<file path="src/rtl/mux81_rr_sched_pkg.sv">
// Shared constants and types for the mux81 round-robin scheduler.
// NREQ/SELW are fixed by the mux81 datapath (8 inputs, 3 select pins).
package mux81_rr_sched_pkg;

    localparam int NREQ = 8;
    localparam int SELW = 3;

    typedef enum logic {
        ST_IDLE  = 1'b0,
        ST_GRANT = 1'b1
    } state_t;

    // Next requester index after v, wrapping 7 -> 0.
    function automatic logic [SELW-1:0] next_idx(input logic [SELW-1:0] v);
        return v + 1'b1;
    endfunction

endpackage

</file>
<file path="src/rtl/mux81_rr_sched_rr_pick8.sv">
// Combinational round-robin picker: finds the first asserted request
// searching upward from ptr (mod 8).
module rr_pick8
    import mux81_rr_sched_pkg::*;
(
    input  logic [NREQ-1:0] req,
    input  logic [SELW-1:0] ptr,
    output logic            hit,
    output logic [SELW-1:0] idx
);

    logic [NREQ-1:0] w_rot;
    logic [SELW-1:0] w_off;

    // Rotate so that requester ptr lands at bit 0, then the lowest set bit wins.
    assign w_rot = NREQ'({req, req} >> ptr);

    always_comb begin
        w_off = '0;
        for (int k = NREQ - 1; k >= 0; k--) begin
            if (w_rot[k]) w_off = SELW'(k);
        end
    end

    assign hit = |req;
    assign idx = w_off + ptr;

endmodule

</file>
<file path="src/rtl/mux81_rr_sched.sv">
// Round-robin scheduler sharing one 8:1 mux among 8 requesters, with a
// bounded burst per owner and registered select/grant/valid outputs.
module mux81_rr_sched
    import mux81_rr_sched_pkg::*;
#(
    parameter int MAX_BURST = 16,
    parameter int CNTW      = (MAX_BURST > 1) ? $clog2(MAX_BURST) : 1
) (
    input  logic            clk,
    input  logic            rst_n,
    input  logic [NREQ-1:0] req,
    output logic            s2,
    output logic            s1,
    output logic            s0,
    output logic [NREQ-1:0] gnt,
    output logic            valid
);

    state_t          r_state;
    logic [SELW-1:0] r_ptr;
    logic [SELW-1:0] r_sel;
    logic [CNTW-1:0] r_cnt;
    logic [NREQ-1:0] r_gnt;
    logic            r_valid;

    logic            w_release;
    logic [SELW-1:0] w_pick_ptr;
    logic            w_hit;
    logic [SELW-1:0] w_idx;

    // r_sel doubles as the owner index while in GRANT.
    assign w_release  = (r_state == ST_GRANT) &&
                        (!req[r_sel] || (r_cnt == CNTW'(MAX_BURST - 1)));
    // On release the pointer moves past the owner before re-picking, so the
    // owner becomes lowest priority on the same edge.
    assign w_pick_ptr = (r_state == ST_GRANT) ? next_idx(r_sel) : r_ptr;

    rr_pick8 u_pick (
        .req (req),
        .ptr (w_pick_ptr),
        .hit (w_hit),
        .idx (w_idx)
    );

    always_ff @(posedge clk or negedge rst_n) begin
        if (!rst_n) begin
            r_state <= ST_IDLE;
            r_ptr   <= '0;
            r_sel   <= '0;
            r_cnt   <= '0;
            r_gnt   <= '0;
            r_valid <= 1'b0;
        end else begin
            case (r_state)
                ST_IDLE: begin
                    if (w_hit) begin
                        r_state <= ST_GRANT;
                        r_sel   <= w_idx;
                        r_gnt   <= NREQ'(1) << w_idx;
                        r_valid <= 1'b1;
                        r_cnt   <= '0;
                    end
                end
                ST_GRANT: begin
                    if (w_release) begin
                        r_ptr <= w_pick_ptr;
                        if (w_hit) begin
                            r_sel   <= w_idx;
                            r_gnt   <= NREQ'(1) << w_idx;
                            r_valid <= 1'b1;
                            r_cnt   <= '0;
                        end else begin
                            // r_sel is deliberately left at the last owner.
                            r_state <= ST_IDLE;
                            r_gnt   <= '0;
                            r_valid <= 1'b0;
                        end
                    end else begin
                        r_cnt <= r_cnt + 1'b1;
                    end
                end
                default: r_state <= ST_IDLE;
            endcase
        end
    end

    assign {s2, s1, s0} = r_sel;
    assign gnt          = r_gnt;
    assign valid        = r_valid;

endmodule

</file>
<file path="config.mk">
export PLATFORM = asap7
export DESIGN_NAME = mux81_rr_sched
export DESIGN_NICKNAME = d
export VERILOG_FILES = /design/src/rtl/mux81_rr_sched_pkg.sv /design/src/rtl/mux81_rr_sched_rr_pick8.sv /design/src/rtl/mux81_rr_sched.sv
export SDC_FILE = /design/constraint.sdc
export NUM_CORES = 1
export LEC_CHECK = 0
export BUFFER_PORTS_ARGS = -buffer_cell BUFx2_ASAP7_75t_R
export CAP_MARGIN = 0
export CORE_ASPECT_RATIO = 2
export CORE_MARGIN = 1
export CORE_UTILIZATION = 25
export CORNER = TC
export DETAILED_ROUTE_END_ITERATION = 10
export PLACE_DENSITY = 0.54
export SETUP_SLACK_MARGIN = 20.0
export SLEW_MARGIN = 15
export SYNTH_ARGS = -nofsm -noshare
export SYNTH_HDL_FRONTEND = slang
export SYNTH_SLANG_ARGS = --single-unit
export TNS_END_PERCENT = 5
</file>
<file path="constraint.sdc">
# times in ps, capacitances in fF
create_clock -name clk -period 845 [get_ports clk]
set_clock_uncertainty 10 [all_clocks]
set_input_delay 253.5 -clock clk [delete_from_list [all_inputs] [get_ports clk]]
set_output_delay 253.5 -clock clk [all_outputs]
set_load 1 [all_outputs]
</file>
==> impl_metrics.csv, run 1 <==
group,metric,value,unit
run_status,status,"finished, final reports clean",
synthesis,seq_area_frac_synth,30.84,%
floorplanning,placementRows,51,
synthesis,avgSynthCellArea,0.1301,µm²
job,maxCapViolCount,0,
detailed_routing,drt_iter0_markers,20,
sta,rsz0062_at_grt,"false",
grt,grt_max_degree,21,
cts,clock_sinks,20,
grt,grt_usage,5.161,%
worst_setup_path,crit_chain,"XOR2x1 > NOR2x1 > AO21x1 > INVx2 > OA211x2 > OR3x1 > OA221x2 > OA211x2 > AND2x2 > FAx1 > XNOR2x2 > XNOR2x1 > OR3x1 > OAI22x1",
worst_setup_path,critPathCaptureType,"flip-flop",
floorplanning,start_util,25.63,%
sta,worstMarginPinSlew,106.1,ps
worst_setup_path,slowest_delay,101,ps
placed_design,gp_congestion,0.5150,
placed_design,hpwlAfterDp,481.7,µm
finish,fin_cells,328,
finish,antenna_cells,0,
sta,fin_crit,650.0,ps
grt,grt_overflow,0,
placed_design,dp_cells,324,
cts,numCtsBuffers,3,
floorplanning,pin_count,22,
sta,fin_hold_ws,46.17,ps
synthesis,netlist_instances,189,
floorplanning,dieArea,144.4,µm²
cts,cts_setup_buffers,0,
detailed_routing,drt-total-wl,564,µm
synthesis,syn-cell-area,24.58,µm²
synthesis,synth_ff_type,"DFFASRHQNx1",
sta,setup_viol,0,
cts,cts.path.max_buffers,2,
finish,nets,238,
worst_setup_path,cp.required,872,ps
worst_setup_path,r2r_cells,14,
sta,slew_violations,0,
hold_path,hold_path.class,"flip-flop to flip-flop",
detailed_routing,postRouteAntennaNets,0,
detailed_routing,vias,1817,
cts,ctsHoldBuffers,0,
hold_path,min_path_cells,1,
placed_design,port_buffers,21,
sta,timing.fmax,1538,MHz
grt,grt_pass1_vias,1805,
worst_setup_path,crit_arrival,677,ps
synthesis,yosysUniqueCellTypes,34,
synthesis,yosys_register_bits,20,
finish,final_core_util,30.81,%
sta,hold_viol,0,
finish,layout-drive-gt1-share,29.20,%
floorplanning,core,95.92,µm²
worst_setup_path,path_class,"flip-flop to flip-flop",
detailed_routing,dr.pass1.iters,2,
cts,postCtsResizedCells,0,
worst_setup_path,worst-path-max-fanout,11,
worst_setup_path,start_kind,"flip-flop",
cts,cts_tree,"built",
cts,clkTransAtPathRegs,24,ps
cts,insertion_delay,53,ps
synthesis,yosys_warnings,1,
detailed_routing,wl_per_cell,1.720,µm
cts,ctsHtreeMaxLevel,1,
synthesis,async_flop_share,100.0,%
sta,min_period_over_period,76.92,%
worst_setup_path,cp_slowest_cell,"DFFASRHQNx1",
detailed_routing,vias_per_cell,5.540,
floorplanning,die_x,9.011,µm
sta,finalSetupTns,0,ps
floorplanning,fp.dieH,16.02,µm
cts,cts-root-buf,"BUFx4",
sta,slew_headroom,66.85,%
grt,grt_first_pass_wirelength,919,µm
detailed_routing,drcViolationCount,0,
finish,syn_to_final_growth,20.22,%
-- registers in the layout (all words and copies together), names as in the netlist --
register and count:
gnt 8, r_cnt 4, r_ptr 3, r_sel 3, r_state 1, valid 1
-- metrics by stage --
step           cell area, µm²  setup slack (ps)
2_1_floorplan           25.41             189.1
3_3_place_gp            29.17             150.7
3_5_place_dp            29.17             149.7
4_1_cts                 29.55             195.3
5_1_grt                 29.55             176.8
6_report                29.55             195.0
-- layout make-up --
cell class | instances | area [µm²]
Clock buffer | 3 | 0.3062
Clock inverter | 1 | 0.07290
Fill cell | 481 | 66.37
Inverter | 19 | 0.8748
Multi-Input combinational cell | 142 | 15.34
Sequential cell | 20 | 7.582
Tap cell | 102 | 2.974
Tie cell | 20 | 0.8748
Timing Repair Buffer | 21 | 1.531
-- worst max-delay path, delay by kind of cell (launching register included) --
family	cells	cell delay, ps
compound gates	5	206
xor+xnor	3	121
fa+ha+maj	1	25
buf+inv	1	49
flops	1	101
simple gates	4	114
-- Yosys cell counts (all sizes together), types with 7 or more instances --
cell | count | area share, %
AO21 | 11 | 4.0
NAND2 | 12 | 4.3
OR3 | 21 | 7.5
AND3 | 18 | 6.4
OA211 | 7 | 3.3
INV | 19 | 3.6
AND2 | 11 | 3.9
BUF | 7 | 3.0
OAI22 | 8 | 4.7
NOR3 | 7 | 4.6
DFFASRHQN | 20 | 31
OA21 | 12 | 5.0
-- layout by cell type (no fill, tap or decap), types with 8 or more instances in the layout --
cell / n
AND2x2: 11
AND3x1: 18
AO21x1: 10
BUFx2: 21
DFFASRHQNx1: 20
INVx1: 17
NAND2x1: 12
OA21x2: 12
OAI22x1: 8
OR3x1: 21
TIEHIx1: 20
-- cell families (layout without fill, tap and decap cells) --
group / Yosys count / after routing / synth area share, %
AO/OA/AOI/OAI: 45 / 45 / 21.06
XOR/XNOR: 6 / 6 / 4.152
adder cells (fa/ha/maj): 1 / 1 / 0.8304
buffers and inverters: 26 / 44 / 6.584
flip-flops: 20 / 20 / 30.84
other: 1 / 20 / 0.1779
AND/OR/NAND/NOR: 90 / 90 / 36.36
-- final timing paths --
check	to	from	slack, ps
worst max register to register	gnt[3]	r_sel[0]	195
worst min-delay path	gnt[5]	gnt[5]	46
worst min register to register	gnt[5]	gnt[5]	46
min in group asynchronous	r_ptr[2]	rst_n	197
worst max-delay path	gnt[3]	r_sel[0]	195
max in group asynchronous	gnt[2]	rst_n	604
-- layer usage --
metal  routed length (µm)  share of wire, %  track usage [%]  up-vias
M7                      0                 0                0        -
M6                      0                 0                0        0
M5                     31               5.5            2.523        0
M4                     18               3.2           0.7046       23
M3                    346                61            12.57       54
M2                    169                30            8.693     1026
M1                      -                 -                -      714
Power of run 1 is not shown: default switching activity piles up to over one toggle a cycle in this logic, so the estimate is an artifact.
==> inputs of run 2 (changes only) <==
--- a/config.mk
+++ b/config.mk
@@ -5,6 +5,7 @@
 export SDC_FILE = /design/constraint.sdc
 export NUM_CORES = 1
 export LEC_CHECK = 0
+export ABC_AREA = 1
 export BUFFER_PORTS_ARGS = -buffer_cell BUFx2_ASAP7_75t_R
 export CAP_MARGIN = 0
 export CORE_ASPECT_RATIO = 2
@@ -12,7 +13,7 @@
 export CORE_UTILIZATION = 25
 export CORNER = TC
 export DETAILED_ROUTE_END_ITERATION = 10
-export PLACE_DENSITY = 0.54
+export PLACE_DENSITY = 0.53
 export SETUP_SLACK_MARGIN = 20.0
 export SLEW_MARGIN = 15
 export SYNTH_ARGS = -nofsm -noshare
==> constraint.sdc (replaced) <==
# times in ps, capacitances in fF
create_clock -name clk -period 602 [get_ports clk]
set_clock_uncertainty 10 [all_clocks]
set_input_delay 180.6 -clock clk [delete_from_list [all_inputs] [get_ports clk]]
set_output_delay 180.6 -clock clk [all_outputs]
set_load 1 [all_outputs]
==> run 2 against run 1 <==
Compared with the run above: global-route usage down 0.15 points; count of clock-buffer cells in the layout unchanged; sequential cell count unchanged; critical path depth up 5; synthesized area up 32%; cell area up 29%; worst setup slack worse by 140 ps; routed wire length up 26%; fmax up 19%; synthesized cell count up 42%.
==> impl_metrics.csv, run 2 <==
group,metric,value,unit
sta,slew_violations,0,
finish,layout-drive-gt1-share,22.86,%
grt,grt_max_degree,21,
cts,cts-root-buf,"BUFx4",
finish,final_cell_area,38.21,µm²
worst_setup_path,r2r_cells,19,
sta,hold_viol,0,
detailed_routing,vias,2322,
sta,timing.fmax,1830,MHz
cts,cts_tree,"built",
detailed_routing,dr.pass1.iters,3,
worst_setup_path,r2r-start,"r_sel[0]",
grt,grtUsagem3,13.62,%
grt,grt_overflow,0,
sta,setup_viol,0,
run_status,status,"finished, final reports clean",
grt,use_m2,7.820,%
sta,slew_headroom,67.07,%
sta,min_period_over_period,90.79,%
worst_setup_path,worst-path-max-fanout,13,
synthesis,yosys-top-cells-count,"AOI21x1 (45), OAI21x1 (39), INVx1 (35)",
worst_setup_path,crit_buf_inv,4,
synthesis,synth_ff_type,"DFFASRHQNx1",
job,maxCapViolCount,0,
worst_setup_path,worstSetupEndpoint,"gnt[1]",
synthesis,yosysTopAreaCell,"DFFASRHQNx1",
sta,rsz0062_at_grt,"false",
placed_design,pre_cts_slack,7.020,ps
worst_setup_path,crit_arrival,573,ps
synthesis,syn-cell-area,32.43,µm²
placed_design,port_buffers,21,
floorplanning,fp.dieH,18.11,µm
detailed_routing,drt_iter0_markers,24,
worst_setup_path,cp_slowest_cell,"DFFASRHQNx1",
cts,cts_setup_buffers,0,
cts,ctsHtreeMaxLevel,1,
worst_setup_path,critPathCaptureType,"flip-flop",
hold_path,hold_path.class,"flip-flop to flip-flop",
worst_setup_path,critical_path_cell_count,19,
worst_setup_path,start_kind,"flip-flop",
worst_setup_path,crit_start,"r_sel[0]",
worst_setup_path,r2r-end,"gnt[1]",
floorplanning,core,127.3,µm²
worst_setup_path,path_common_cell,"NOR2x2",
cts,clock_sinks,20,
synthesis,synth_area_leaders,"DFFASRHQNx1 (23%), AOI21x1 (16%), OAI21x1 (14%)",
grt,grt_usage,5.007,%
floorplanning,start_util,25.47,%
finish,layout_commonest_cell,"AOI21x1",
finish,layout_common_cells,"AOI21x1 (45), OAI21x1 (39), INVx1 (35)",
cts,cts.path.max_buffers,2,
cts,postCtsResizedCells,0,
grt,busiest_layer,"M3",
synthesis,synth_top_area_share,23.38,%
detailed_routing,drcViolationCount,0,
sta,fin_hold_ws,49.25,ps
synthesis,yosysUniqueCellTypes,33,
worst_setup_path,cp.required,628,ps
cts,insertion_delay,53,ps
finish,syn_to_final_growth,17.85,%
worst_setup_path,reg2reg_slack,55,ps
finish,fillers,654,
cts,numCtsBuffers,3,
floorplanning,dieArea,182.0,µm²
floorplanning,pin_count,22,
sta,finalSetupTns,0,ps
grt,grt_pass1_vias,2275,
detailed_routing,vias_per_cell,5.363,
sta,layout_setup_ws,55.43,ps
sta,worstMarginPinSlew,105.4,ps
worst_setup_path,path_class,"flip-flop to flip-flop",
sta,fin_crit,546.6,ps
cts,clkTransAtPathRegs,23,ps
synthesis,seq_area_frac_synth,23.38,%
detailed_routing,wl_per_cell,1.647,µm
synthesis,yosysMostFrequentCell,"AOI21x1",
synthesis,yosys_warnings,1,
floorplanning,placementRows,59,
worst_setup_path,slowest_delay,95,ps
synthesis,async_flop_share,100.0,%
worst_setup_path,crit_chain,"INVx5 > NAND2x2 > BUFx3 > AOI21x1 > NOR2x2 > NAND2x1 > AND3x1 > NOR2x2 > INVx1 > AOI21x1 > OAI21x1 > NAND3x1 > INVx1 > FAx1 > XOR2x2 > NOR3x1 > NOR2x2 > NAND2x2 > OAI21x1",
detailed_routing,drt-total-wl,713,µm
detailed_routing,postRouteAntennaNets,0,
synthesis,netlist_instances,268,
grt,m4_usage,0.3633,%
synthesis,yosys_register_bits,20,
placed_design,placed_area,37.84,µm²
synthesis,avgSynthCellArea,0.1210,µm²
placed_design,hpwlAfterDp,631.1,µm
placed_design,gp_congestion,0.5036,
cts,ctsHoldBuffers,0,
finish,largest_register_ffs,8,
floorplanning,die_x,10.05,µm
finish,antenna_cells,0,
grt,grt_first_pass_wirelength,1130,µm
worst_setup_path,crit_family,"simple AND/OR/NAND/NOR gates",
finish,nets,327,
run 2: changes by cell type after synthesis, moves of 5 or more:
cell,before,now
OAI22x1,8,0
NAND2x1,12,23
NOR2x1,3,28
OA21x2,12,5
INVx1,17,35
OAI21x1,2,39
NOR3x1,7,1
OR3x1,21,0
AND3x1,18,7
AOI21x1,3,45
OA211x2,7,0
NAND2x2,0,5
AO21x1,10,18
run 2: layer usage:
layer	wire, µm	up-vias
M7	0	-
M6	0	0
M5	22	0
M4	15	17
M3	470	51
M2	206	1305
M1	-	949
run 2: cells by family (layout without fill, tap and decap cells):
| logic type | Yosys count | after routing | synth area share (%) |
|---|---|---|---|
| AO/OA/AOI/OAI | 108 | 108 | 36.96 |
| AND/OR/NAND/NOR | 84 | 84 | 25.67 |
| buffers and inverters | 49 | 77 | 10.70 |
| flip-flops | 20 | 20 | 23.38 |
| XOR/XNOR | 5 | 5 | 2.518 |
| adder cells (fa/ha/maj) | 1 | 1 | 0.6295 |
| other | 1 | 20 | 0.1349 |
run 2: per-stage QoR:
step | util [%] | cells
finish | 30.02 | 433
global route | 30.02 | 433
CTS | 30.02 | 433
detailed placement | 29.72 | 429
global placement | 29.72 | 429
floorplan | - | 287
run 2: cell type report:
class	count	area [µm²]	area share [%]
Clock buffer	3	0.3062	0.8012
Clock inverter	1	0.07290	0.1908
Inverter	39	1.881	4.922
Multi-Input combinational cell	198	21.33	55.82
Sequential cell	20	7.582	19.84
Tap cell	118	3.441	9.004
Tie cell	20	0.8748	2.289
Timing Repair Buffer	34	2.726	7.135
run 2: how the worst min path moves through the flow:
| stage | start | end | cells past startpoint |
|---|---|---|---|
| 6_report | r_cnt[3] | r_cnt[3] | 1 |
| 5_1_grt | r_cnt[3] | r_cnt[3] | 1 |
| 4_1_cts | r_cnt[3] | r_cnt[3] | 1 |
| 3_5_place_dp | r_cnt[3] | r_cnt[3] | 1 |
| 3_3_place_gp | r_cnt[3] | r_cnt[3] | 1 |
| 2_1_floorplan | r_cnt[3] | r_cnt[3] | 1 |
Power of run 2 is left out for the same reason.
==> inputs of run 3 (changes only) <==
--- a/config.mk
+++ b/config.mk
@@ -9,11 +9,11 @@
 export BUFFER_PORTS_ARGS = -buffer_cell BUFx2_ASAP7_75t_R
 export CAP_MARGIN = 0
 export CORE_ASPECT_RATIO = 2
-export CORE_MARGIN = 1
 export CORE_UTILIZATION = 25
 export CORNER = TC
 export DETAILED_ROUTE_END_ITERATION = 10
 export PLACE_DENSITY = 0.53
+export REMOVE_ABC_BUFFERS = 1
 export SETUP_SLACK_MARGIN = 20.0
 export SLEW_MARGIN = 15
 export SYNTH_ARGS = -nofsm -noshare
==> run 3 against run 2 <==
Compared with the run above: final cell count decreased by 0.46%; via count about the same; die area unchanged; routed wire length decreased by 1.4%.
==> impl_metrics.csv, run 3 (synthesis gave the netlist of run 2 again) <==
group,metric,value,unit
cts,cts_tree,"built",
finish,antenna_cells,0,
detailed_routing,vias_per_cell,5.383,
worst_setup_path,r2r_cells,18,
worst_setup_path,worst-path-max-fanout,11,
cts,clkTransAtPathRegs,24,ps
grt,grt_overflow,0,
grt,grt_max_degree,21,
worst_setup_path,critPathCaptureType,"flip-flop",
run_status,status,"finished, final reports clean",
worst_setup_path,crit_arrival,582,ps
floorplanning,placementRows,59,
worst_setup_path,start_kind,"flip-flop",
sta,fin_crit,555.9,ps
worst_setup_path,path_class,"flip-flop to flip-flop",
finish,largest_register_ffs,8,
floorplanning,core,127.3,µm²
worst_setup_path,reg2reg_slack,46,ps
job,maxCapViolCount,0,
detailed_routing,postRouteAntennaNets,0,
finish,nets,325,
sta,rsz0062_at_grt,"false",
hold_path,hold_path.class,"flip-flop to flip-flop",
grt,grt_pass1_vias,2274,
placed_design,port_buffers,21,
finish,layout_common_cells,"AOI21x1 (45), OAI21x1 (39), INVx1 (35)",
worst_setup_path,crit_start,"r_state",
worst_setup_path,crit_chain,"INVx6 > NAND2x2 > NAND2x2 > NOR2x1 > OAI21x1 > AND3x1 > NOR2x2 > INVx1 > AOI21x1 > OAI21x1 > NAND3x1 > INVx1 > FAx1 > XOR2x2 > NOR3x1 > NOR2x2 > NAND2x2 > OAI21x1",
sta,setup_viol,0,
cts,cts.path.max_buffers,2,
worst_setup_path,critical_path_cell_count,18,
cts,ctsHtreeMaxLevel,1,
worst_setup_path,cp_slowest_cell,"DFFASRHQNx1",
sta,hold_viol,0,
cts,insertion_delay,53,ps
cts,cts_setup_buffers,0,
hold_path,min_path_cells,1,
finish,syn_to_final_growth,17.13,%
floorplanning,fp.dieH,18.11,µm
worst_setup_path,worstSetupEndpoint,"gnt[0]",
detailed_routing,drt_iter0_markers,17,
floorplanning,die_x,10.05,µm
cts,clock_sinks,20,
cts,ctsHoldBuffers,0,
cts,numCtsBuffers,3,
cts,cts-root-buf,"BUFx4",
floorplanning,dieArea,182.0,µm²
worst_setup_path,r2r-end,"gnt[0]",
finish,layout_commonest_cell,"AOI21x1",
cts,postCtsResizedCells,0,
floorplanning,pin_count,22,
sta,timing.fmax,1799,MHz
sta,slew_headroom,53.11,%
worst_setup_path,cp.required,629,ps
grt,grt_first_pass_wirelength,1129,µm
detailed_routing,vias,2320,
placed_design,hpwlAfterDp,622.7,µm
placed_design,gp_congestion,0.5199,
sta,worstMarginPinSlew,150.0,ps
detailed_routing,drcViolationCount,0,
grt,grt_usage,5.016,%
sta,min_period_over_period,92.34,%
floorplanning,start_util,25.47,%
detailed_routing,wl_per_cell,1.631,µm
detailed_routing,drt-total-wl,703,µm
sta,finalSetupTns,0,ps
finish,layout-drive-gt1-share,22.36,%
worst_setup_path,crit_family,"simple AND/OR/NAND/NOR gates",
sta,slew_violations,0,
detailed_routing,dr.pass1.iters,3,
worst_setup_path,crit_buf_inv,3,
worst_setup_path,slowest_delay,96,ps
worst_setup_path,r2r-start,"r_state",
## run 3: how the worst min path moves through the flow
stage / endpoint / from / slack, ps
3_3_place_gp: r_cnt[3] / r_cnt[3] / 51
5_1_grt: r_cnt[3] / r_cnt[3] / 54
6_report: r_cnt[3] / r_cnt[3] / 50
3_5_place_dp: r_cnt[3] / r_cnt[3] / 52
2_1_floorplan: r_cnt[3] / r_cnt[3] / 46
4_1_cts: r_cnt[3] / r_cnt[3] / 51
## run 3: worst register-to-register path: stages (launching register included)
cell,delay (ps)
DFFASRHQNx1,96
INVx6,34
NAND2x2,26
NAND2x2,41
NOR2x1,28
OAI21x1,21
AND3x1,35
NOR2x2,17
INVx1,14
AOI21x1,11
OAI21x1,23
NAND3x1,19
INVx1,19
FAx1,24
XOR2x2,44
NOR3x1,24
NOR2x2,20
NAND2x2,17
OAI21x1,16
## run 3: area by class of cell
class                           count  area, µm²
Clock inverter                      1    0.07290
Clock buffer                        3     0.3062
Sequential cell                    20      7.582
Fill cell                         666      89.33
Multi-Input combinational cell    198      21.33
Inverter                           39      1.881
Tie cell                           20     0.8748
Timing Repair Buffer               32      2.493
Tap cell                          118      3.441
## run 3: layer usage
metal  part of all wire, %  up-vias  track usage [%]  routed length, µm
M1                       -      945                -                  -
M2                      29     1291            7.895                201
M3                      65       67            13.45                457
M4                     3.3       17           0.4087                 23
M5                     3.0        0            1.866                 21
M6                       0        0                0                  0
M7                       0        -                0                  0
## run 3: stage by stage
stage	setup WS [ps]	instance area (µm²)	std cells	hold WS, ps	util, %
final	46.12	37.98	431	50.39	29.83
after global routing	21.12	37.98	431	54.01	29.83
after global placement	13.76	37.60	427	50.66	29.54
after floorplan	22.55	31.67	277	46.29	-
after detailed placement	9.590	37.60	427	52.10	29.54
after CTS	44.16	37.98	431	51.43	29.83
Power of run 3 is left out for the same reason.
